**src/rtl/segment_text_scroller.sv**
```systemverilog
// Message buffer and scroll sequencer feeding two per-digit ASCII decoders.
// Loads ASCII bytes while idle, then steps a two-character window through message+blank.
module segment_text_scroller #(
  parameter int unsigned CLKS_PER_STEP = 12_500_000,
  parameter int unsigned MAX_LEN       = 16,
  parameter logic [7:0]  BLANK         = 8'h20
) (
  input  logic       i_Clk,
  input  logic       i_Rst,
  input  logic       i_Char_DV,
  input  logic [7:0] i_Char,
  input  logic       i_Start,
  input  logic       i_Clear,
  output logic       o_Load_Ready,
  output logic       o_Scrolling,
  output logic [7:0] o_Char_Left,
  output logic [7:0] o_Char_Right,
  output logic       o_Wrap
);

  localparam int unsigned LenW = $clog2(MAX_LEN + 1);
  localparam int unsigned IdxW = $clog2(MAX_LEN);
  localparam int unsigned CntW = $clog2(CLKS_PER_STEP);
  localparam logic [LenW-1:0] LenMax  = LenW'(MAX_LEN);
  localparam logic [CntW-1:0] CntLast = CntW'(CLKS_PER_STEP - 1);

  typedef enum logic [0:0] {StIdle, StScroll} state_e;

  state_e          state_q, state_d;
  logic [LenW-1:0] len_q, len_d;
  logic [LenW-1:0] pos_q, pos_d;
  logic [CntW-1:0] cnt_q, cnt_d;
  logic            wrap_pend_q, wrap_pend_d;
  logic            wrap_q;
  logic [7:0]      char_left_q, char_right_q;
  logic [7:0]      msg_q [MAX_LEN];
  logic            wr_en;

  logic [LenW-1:0] right_idx;
  logic [7:0]      win_left, win_right;

  always_ff @(posedge i_Clk) begin
    if (i_Rst) begin
      state_q      <= StIdle;
      len_q        <= '0;
      pos_q        <= '0;
      cnt_q        <= '0;
      wrap_pend_q  <= 1'b0;
      wrap_q       <= 1'b0;
      char_left_q  <= BLANK;
      char_right_q <= BLANK;
    end else begin
      state_q      <= state_d;
      len_q        <= len_d;
      pos_q        <= pos_d;
      cnt_q        <= cnt_d;
      wrap_pend_q  <= wrap_pend_d;
      // Delayed one cycle so the pulse lines up with the registered window.
      wrap_q       <= wrap_pend_q;
      char_left_q  <= win_left;
      char_right_q <= win_right;
    end
  end

  // Buffer contents are don't-care after reset, so no reset here.
  always_ff @(posedge i_Clk) begin
    if (wr_en) begin
      msg_q[len_q[IdxW-1:0]] <= i_Char;
    end
  end

  always_comb begin
    state_d     = state_q;
    len_d       = len_q;
    pos_d       = pos_q;
    cnt_d       = cnt_q;
    wrap_pend_d = 1'b0;
    wr_en       = 1'b0;
    if (i_Clear) begin
      state_d = StIdle;
      len_d   = '0;
      pos_d   = '0;
      cnt_d   = '0;
    end else begin
      unique case (state_q)
        StIdle: begin
          if (i_Start && (len_q != '0)) begin
            state_d = StScroll;
            pos_d   = '0;
            cnt_d   = '0;
          end else if (i_Char_DV && (len_q < LenMax)) begin
            wr_en = 1'b1;
            len_d = len_q + LenW'(1);
          end
        end
        StScroll: begin
          if (cnt_q == CntLast) begin
            cnt_d = '0;
            if (pos_q == len_q) begin
              pos_d       = '0;
              wrap_pend_d = 1'b1;
            end else begin
              pos_d = pos_q + LenW'(1);
            end
          end else begin
            cnt_d = cnt_q + CntW'(1);
          end
        end
        default: state_d = StIdle;
      endcase
    end
  end

  // Window over the virtual sequence: buffer followed by one blank slot at index len.
  always_comb begin
    right_idx    = (pos_q == len_q) ? '0 : pos_q + LenW'(1);
    win_left     = BLANK;
    win_right    = BLANK;
    o_Scrolling  = (state_q == StScroll);
    o_Load_Ready = (state_q == StIdle) && (len_q < LenMax);
    if (state_q == StScroll) begin
      if (pos_q < len_q) begin
        win_left = msg_q[pos_q[IdxW-1:0]];
      end
      if (right_idx < len_q) begin
        win_right = msg_q[right_idx[IdxW-1:0]];
      end
    end
  end

  assign o_Char_Left  = char_left_q;
  assign o_Char_Right = char_right_q;
  assign o_Wrap       = wrap_q;

endmodule

```
**config.mk**
```make
export PLATFORM = ihp-sg13g2
export DESIGN_NAME = segment_text_scroller
export DESIGN_NICKNAME = d
export VERILOG_FILES = /design/src/rtl/segment_text_scroller.sv
export SDC_FILE = /design/constraint.sdc
export NUM_CORES = 1
export LEC_CHECK = 0
export ABC_AREA = 1
export BUFFER_PORTS_ARGS = -buffer_cell sg13g2_buf_2
export CAP_MARGIN = 10
export CORE_UTILIZATION = 56
export CTS_CLUSTER_SIZE = 5
export DETAILED_ROUTE_END_ITERATION = 10
export GPL_ROUTABILITY_DRIVEN = 0
export PLACE_DENSITY = 0.79
export SLEW_MARGIN = 15
export SYNTH_ARGS = -nofsm -noshare
export SYNTH_HDL_FRONTEND = slang
export SYNTH_SLANG_ARGS = --single-unit
```
**constraint.sdc**
```tcl
create_clock -name i_Clk -period 1.6 [get_ports i_Clk]
set_clock_uncertainty 0.05 [all_clocks]
set_input_delay 0.32 -clock i_Clk [delete_from_list [all_inputs] [get_ports i_Clk]]
set_output_delay 0.32 -clock i_Clk [all_outputs]
set_load 0.05 [all_outputs]
```
# Word level (Yosys, flattened, before mapping)
# Memory sizes are Yosys's and may differ from the RTL's. A register that Yosys moved wholly into a read port is not among the register bits.
# Index checks and enable logic that the tools add are counted.
# classes
n_addsub,3
magnitude_cmp,3
n_reduce_logical,10
n_bitwise,5
n_mux,16
n_eq_ne,4
# ops
operator,count
$mux W24,2
$pmux W24 S2,1
$add A24 B1 Y24 const B,1
$eq A24 B24 Y1 const B,1
$mux W5,3
$add A5 B1 Y5 const B,2
$lt A5 B5 Y1,2
$pmux W5 S2,1
$mux W1,9
$reduce_or A3 Y1,2
$eq A5 B5 Y1,1
$lt A5 B5 Y1 const B,1
$not A1 Y1,5
$reduce_bool A5 Y1,1
$reduce_or A4 Y1,1
$logic_and A1 B1 Y1,3
$reduce_and A3 Y1,1
$ne A2 B1 Y1 const B,1
$ne A2 B2 Y1 const B,1
$reduce_and A2 Y1,1
$reduce_or A2 Y1,1
# word_totals
mem_count,1
word_cells,48
input_bits,13
regBits,37
out_inout_bits,19
ramBits,128
# memory_table
name,depth,word_bits,rd,rd_ports_with_merged_regs,write_ports,line,source
msg_q,16,8,2,2,1,36,logic [7:0] msg_q [MAX_LEN];

# Longest topological paths before layout
# Gate-level depths: netlist of the first run.
# logic_depth
ltp_word,8
ltp_mapped,17
mapped_depth_nobuf,14

# Worst setup path after synthesis of the first run
# OpenSTA, ideal clock, no wires.
# synth_path
kind,register to register
from,"reg state_q, in the netlist o_Scrolling"
to,mem msg_q[15][5]
setup_time_ps,123
arrival_time_ps,1725
period_less_slack_ps,1898
t_required_ps,1427
setup_slack_ps,-298
path_stages_with_launch,13
n_path_buf,2
path_cell_list,dfrbpq_1 -> buf_1 -> nor2_1 -> and2_1 -> nand2_1 -> nor2_1 -> nand2_2 -> nor2_2 -> nand2_2 -> nor2_2 -> buf_2 -> nor2_1 -> a21oi_1
# synth_between
elab_chain_len,4
# synth_rtl
element,line,source
start: declaration,29,"state_e state_q, state_d;"
start signal: assignment,44,state_q <= StIdle;
start signal: assignment,53,state_q <= state_d;
$mux W1,85,unique case (state_q)
$mux W1,79,if (i_Clear) begin
$mux W1,67,if (wr_en) begin
$mux W1 (implied by the code),68,msg_q[len_q[IdxW-1:0]] <= i_Char;
end: declaration,36,
# No other way between the ends.

# Worst setup path after layout of the first run
# layout_path
from,reg cnt_q[8]
to,reg pos_q[2]
# layout_between
elab_chain_len,3
# layout_rtl
element,line,source
start: declaration,32,"logic [CntW-1:0] cnt_q, cnt_d;"
start signal: assignment,56,cnt_q <= cnt_d;
$eq A24 B24 Y1,97,if (cnt_q == CntLast) begin
$ne A2 B1 Y1 (no line),-,
$reduce_and A2 Y1 (no line),-,
end signal: assignment,55,pos_q <= pos_d;
end: declaration,31,"logic [LenW-1:0] pos_q, pos_d;"
# No other way between the ends.
# A chain may end at the register's enable or synchronous reset.

==> reports/results.txt, run 1 <==
Sequential fraction of the synthesis area: 49.8%
Metal4 usage in global routing: 2.03%
Area Growth Syn to Fin: 35.3%
Family with the most delay on the worst path: simple AND/OR/NAND/NOR gates
P_int: 9450 uW
Compound-gate portion of the synthesized area: 19.7%
Nets: 1694
Fmax: 0.580 GHz
RSZ-0062 raised after global routing: yes
Critical Path End Type: flop
Post-route minimum period: 1720 ps
Flop pwr share: 55.8%
Mux cell area share after synthesis: 0%
Metal3 GRT Util: 20.9%
Area post-placement: 0.0207 mm2
ANT nets after route: 0
Final Worst Setup Slack: -125 ps
Data required, critical path: 1790 ps
Most common library cells after synthesis: o21ai_1 (228), nand2_1 (192), dfrbpq_1 (181)
Clock sink total: 181
Xor/xnor cell area share of the yosys netlist: 0.163%
Setup violations, final: 48
Fin area: 0.0241 mm2
Largest net degree at the start of global routing: 17
Crit-path max cell delay: 220 ps
Total iterations of the first detailed-routing run: 7
Internal reg-to-reg setup slack: -120 ps
GR peak layer: Metal2
CP max FO: 7
Max Cap Viol: 0
Initial DRC count: 1070
Yosys top cell by area: dfrbpq_1
Net Sw Frac: 16.8%
IR drop worst, VDD: 7.75 mV
Most common cell in the netlist: o21ai_1
Setup Crit Path Kind: reg -> reg
Normalized max-slew margin: 86.2%
Clock buffer depth: 3
Vias in the first global route: 10028
Slew of the pin with the lowest slew margin: 346 ps
CP Data Arrival Time: 1920 ps
Port buffer count: 31
Switching power: 1910 uW
CTS clk-pin slew, worst paths: 30 ps
Average size of a mapped cell: 14.4 um2
Logic pwr share: 4.6%
Synth Cell Area: 0.0178 mm2
Dpl ws: -117 ps
Total gr overflow: 0
CTS Buf Count: 49
Clock power frac: 39.6%
Fill cell count: 1177
Number of diodes: 0
Status: complete, but fails checks
Num rows: 46
Most frequent CP cell: nor2_2
All-Layer GR Usage: 13.2%
CTS tree: built
Slowest-stage cell, CP: nand4_1
Root Buffer Master: buf_8
Share of cells above drive strength 1: 19.5%
Power per cell area: 472 mW/mm2
Ports: 32
Die X: 213 um
Die Footprint: 0.0455 mm2
Worst-Skew Late Latency: 380 ps
Initial antenna violation count: 0
Max Slew Vio Count: 0
Top cells by area, synth: dfrbpq_1 (50%), o21ai_1 (12%), nand2_1 (7.8%), a21oi_1 (5.4%), nor2_1 (4.4%)
Final setup TNS: -2050 ps
CP bufs+invs: 2
Failing checks: max-fanout violations, negative setup slack
Initial Utilization: 57.6%
Largest family of logic cells by synthesized area: simple AND/OR/NAND/NOR gates
Remaining DRCs: 0
Metal2 Use GR: 30.8%
Routed length per placed instance: 29.4 um
Final hold viol count: 0
H-tree levels: 5
Nature of the critical path startpoint: flop
Final wirelength: 49.8 mm
Static leakage: 0.627 uW
Post-synthesis simple-gate area fraction: 22.5%
Tap cells: 0
Die Y-Extent: 213 um
Cell variety after synth: 31
Cells along the critical path: inv_1, nand4_1, nor4_1, nand2_1, nor4_2, nor2_2, nor2_1, nor2_2, inv_4, o21ai_1
HP Class: in -> reg
Via density: 6.51
Area of the core: 0.0309 mm2
Synthesized instance count: 1239
Via count: 11000
Tot Pwr: 11400 uW
Max-fanout violation count: 1
Yosys reg bits: 181
Share of the synthesized area in the top cell type: 49.8%
First-pass GRT wire length: 68.6 mm
Predominant post-synthesis flop cell: dfrbpq_1
DP Wirelength: 33.5 mm
Tcrit/Tclk final: 108%
Synth warn: 1
-- sequential cells by signal (all words and copies together), names as in the netlist --
register,flops
o_Scrolling,1
o_Char_Left,8
pos_q,5
msg_q,128
o_Char_Right,8
o_Wrap,1
wrap_pend_q,1
len_q,5
cnt_q,24
-- final cells by class --
type / instances / area [um2] / share of cell area (%)
Sequential cell: 181 / 8890 / 36.9
Multi-Input combinational cell: 852 / 7820 / 32.5
Timing Repair Buffer: 293 / 3780 / 15.7
Clock buffer: 49 / 1500 / 6.25
Tie cell: 181 / 1310 / 5.46
Inverter: 123 / 706 / 2.93
Clock inverter: 11 / 59.9 / 0.249
-- power by group through the flow --
stage               logic [uW]  registers, uW  clock network (uW)
CTS                        458           6330                4480
global placement           433           6370                   0
detailed placement         447           6380                   0
finish                     527           6330                4500
floorplan                  314           6360                   0
global route               576           6340                4690
-- worst paths after layout --
| path | from | to | depth (start not counted) |
|---|---|---|---|
| setup / recovery | cnt_q[8] | pos_q[2] | 10 |
| setup reg to reg | cnt_q[8] | pos_q[2] | 10 |
| hold reg to reg | wrap_pend_q | o_Wrap | 1 |
| hold / removal | i_Char[3] | msg_q[15][3] | 3 |
-- cell families after synthesis --
family,Yosys count
compound gates,370
xor+xnor,2
buf+inv,205
flops,181
other cells,1
simple gates,480
-- worst register-to-register path, delay by kind of cell, from the launching register on --
kind | cells | stage delay [ps]
AOI/OAI and AO/OA | 1 | 90
buffers and inverters | 2 | 170
DFF | 1 | 200
and+or+nand+nor | 7 | 1070
-- layer usage --
layer | up-vias | wire [um]
Metal2 | 4986 | 22100
Metal1 | 5026 | -
Metal5 | - | 401
Metal4 | 51 | 6500
Metal3 | 937 | 20700
-- cell usage in the layout, fill, tap and decap left out, drive strengths merged --
master	count
buf	341
o21ai	228
nand2	213
tiehi	181
dfrbpq	181
inv	134
nor2	114
a21oi	106
nand3	54
nor3	29
nand2b	22
a221oi	19
a22oi	15
nor4	14
nand3b	11
nand4	8
nor2b	8
and3	5
a21o	2
xnor2	2
and2	1
or2	1
dlygate4sd3	1
-- through the flow --
step	cells	hold slack, ps	util (%)
final	1690	103	78.0
after global routing	1690	74.4	78.0
after CTS	1650	27.2	73.2
after detailed placement	1578	206	67.1
after global placement	1578	203	67.1
after floorplan	1419	193	-
-- repair_timing --
action | CTS | global route
hold buffers | 0 | 1
gates resized for setup | 33 | 182
setup buffers | 12 | 46
endpoints found under the setup margin | 65 | 165
pin swaps | 4 | 38
endpoints found under the hold margin | 0 | 1
Note: power is estimated with default switching activity, not from simulation.
==> inputs of run 2 (changes only) <==
CTS_CLUSTER_SIZE = 4   (was 5)
SKIP_CTS_REPAIR_TIMING = 1   (was default)
==> run 2 against run 1 <==
Effect of this change: the flow still finishes with violations (max-fanout violations, negative setup slack); design area barely moved; critical path depth increased by 1; worst hold slack lost 3.7 ps; first-iteration DRC count up 3.9%; clock power hardly changed; utilization down 0.059 points; clock-buffer cell count unchanged; final cell count is 0.24% higher; critical endpoint is now cnt_q[15]; register-to-register slack worse by 60 ps; highest routed layer unchanged; fmax shrank 3.6%; largest power group unchanged.
==> reports/results.txt, run 2 (synthesis results as in run 1) <==
Post-route minimum period: 1790 ps (+63.7 ps)
Crit-path max cell delay: 210 ps (about the same)
Largest register FFs: 128 (unchanged)
Max Cap Viol: 0 (unchanged)
Final Util: 77.9% (about the same)
DP Wirelength: 33.5 mm (unchanged)
Area of the core: 0.0309 mm2 (unchanged)
Ports: 32 (unchanged)
All-Layer GR Usage: 13.0% (-0.18 points)
IR drop worst, VDD: 9.63 mV (+24%)
Initial DRC count: 1112 (+3.9%)
Final Worst Setup Slack: -189 ps (-63.7 ps)
Vias in the first global route: 9934 (-0.94%)
Final hold viol count: 0 (unchanged)
HP Class: in -> reg
Static leakage: 0.625 uW (-0.34%)
Most common cell after layout, fill and taps aside: o21ai_1
Setup Crit Path Kind: reg -> reg
Num rows: 46 (unchanged)
Die Y-Extent: 213 um (unchanged)
CP max FO: 3 (-4)
Total iterations of the first detailed-routing run: 5 (-2)
Clock sink total: 181 (unchanged)
Remaining DRCs: 0 (unchanged)
R2R Path Start: cnt_q[0]
Routed length per placed instance: 29.2 um (-0.72%)
CTS Buf Count: 49 (unchanged)
RSZ-0062 raised after global routing: yes
Failing checks: max-fanout violations, negative setup slack
H-tree levels: 5 (unchanged)
Initial antenna violation count: 0 (unchanged)
Max Slew Vio Count: 0 (unchanged)
Most frequent cells in the layout: o21ai_1 (228), tiehi (181), dfrbpq_1 (171)
Max-fanout violation count: 1 (unchanged)
Via count: 10932 (-0.62%)
Most frequent CP cell: nor3_2
Number of diodes: 0 (unchanged)
Share of cells above drive strength 1: 19.5% (-0.046 points)
Status: complete, but fails checks
Worst-Skew Late Latency: 390 ps (about the same)
CP Data Arrival Time: 1970 ps (+50 ps)
Slew of the pin with the lowest slew margin: 293 ps (-52.6 ps)
Critical path origin: cnt_q[0]
Critical Path End Type: flop
Hold_sp: i_Char[3]
Total gr overflow: 0 (unchanged)
First-pass GRT wire length: 67.6 mm (-1.4%)
CTS clk-pin slew, worst paths: 30 ps (about the same)
Nets: 1698 (+0.24%)
Routed wl Metal4: 6.52 mm (+0.28%)
Initial Utilization: 57.6% (unchanged)
ANT nets after route: 0 (unchanged)
Data required, critical path: 1780 ps (about the same)
Fill cell count: 1192 (+1.3%)
Dpl ws: -117 ps (unchanged)
Port buffer count: 31 (unchanged)
Die X: 213 um (unchanged)
Tcrit/Tclk final: 112% (+4.0 points)
Setup violations, final: 93 (+94%)
Nature of the critical path startpoint: flop
Routed length on Metal2: 22.0 mm (-0.41%)
Tap cells: 0 (unchanged)
Area Growth Syn to Fin: 35.2% (about the same)
Cells along the critical path: nand2_2, nor3_2, nand4_1, nor3_2, buf_1, nand2_2, nor2_2, nand3_1, nor3_2, o21ai_1, a21oi_1
Slowest-stage cell, CP: nand4_1
Largest net degree at the start of global routing: 17 (unchanged)
Fmax: 0.559 GHz (-3.6%)
Die Footprint: 0.0455 mm2 (unchanged)
Root Buffer Master: buf_8
WL Metal3: 20.2 mm (-2.5%)
Normalized max-slew margin: 88.3% (+2.1 points)
Power per cell area: 472 mW/mm2 (+0.16%)
Clock buffer depth: 3 (unchanged)
Final wirelength: 49.5 mm (-0.49%)
Uppermost layer routed: Metal5
Via density: 6.45 (-0.85%)
CTS tree: built
[run 2: changes by cell type in the layout (fill, tap and decap cells not counted), sizes merged]
cell,previous run,this run
buf,341,345
[run 2: final timing paths]
check,to,slack [ps],cells after the start
worst max-delay path,cnt_q[15],-190,11
worst min-delay path,msg_q[15][3],100,3
worst max register to register,cnt_q[15],-190,11
worst min register to register,o_Wrap,210,1
[run 2: area by class of cell]
class	count	area, um2	area share [%]
clock buffers	49	1500	6.25
clock inverters	11	59.9	0.249
inverters	123	709	2.95
multi-input cells	852	7810	32.5
flip-flops and latches	181	8890	36.9
tie cells	181	1310	5.46
repair buffers	297	3770	15.7
[run 2: metrics by stage]
| stage | instances | TNS [ps] | instance area, um2 | power, uW | hold WS (ps) |
|---|---|---|---|---|---|
| after floorplan | 1419 | 0 | 19200 | 6670 | 193 |
| after global placement | 1578 | -171 | 20700 | 6810 | 203 |
| after detailed placement | 1578 | -1340 | 20700 | 6830 | 206 |
| after CTS | 1638 | -2720 | 22300 | 11300 | 27.2 |
| after global routing | 1694 | -21700 | 24100 | 11600 | 64.3 |
| final | 1694 | -4140 | 24100 | 11400 | 99.8 |
[run 2: report_power, final]
group | switching [uW] | internal [uW]
clock | 1520 | 2990
combinational | 335 | 190
sequential | 59.9 | 6270
total | 1920 | 9450
[run 2: critical path: cells and delay by family (launching register included)]
kind	cells	cell delay, ps
flip-flops	1	200
buffers and inverters	1	110
AND/OR/NAND/NOR	8	1060
AO/OA/AOI/OAI	2	220
[run 2: layer usage]
layer	global-route usage, %	vias up
Metal4	2.02	60
Metal3	20.7	958
Metal1	-	5025
Metal5	0.209	-
Metal2	30.1	4889
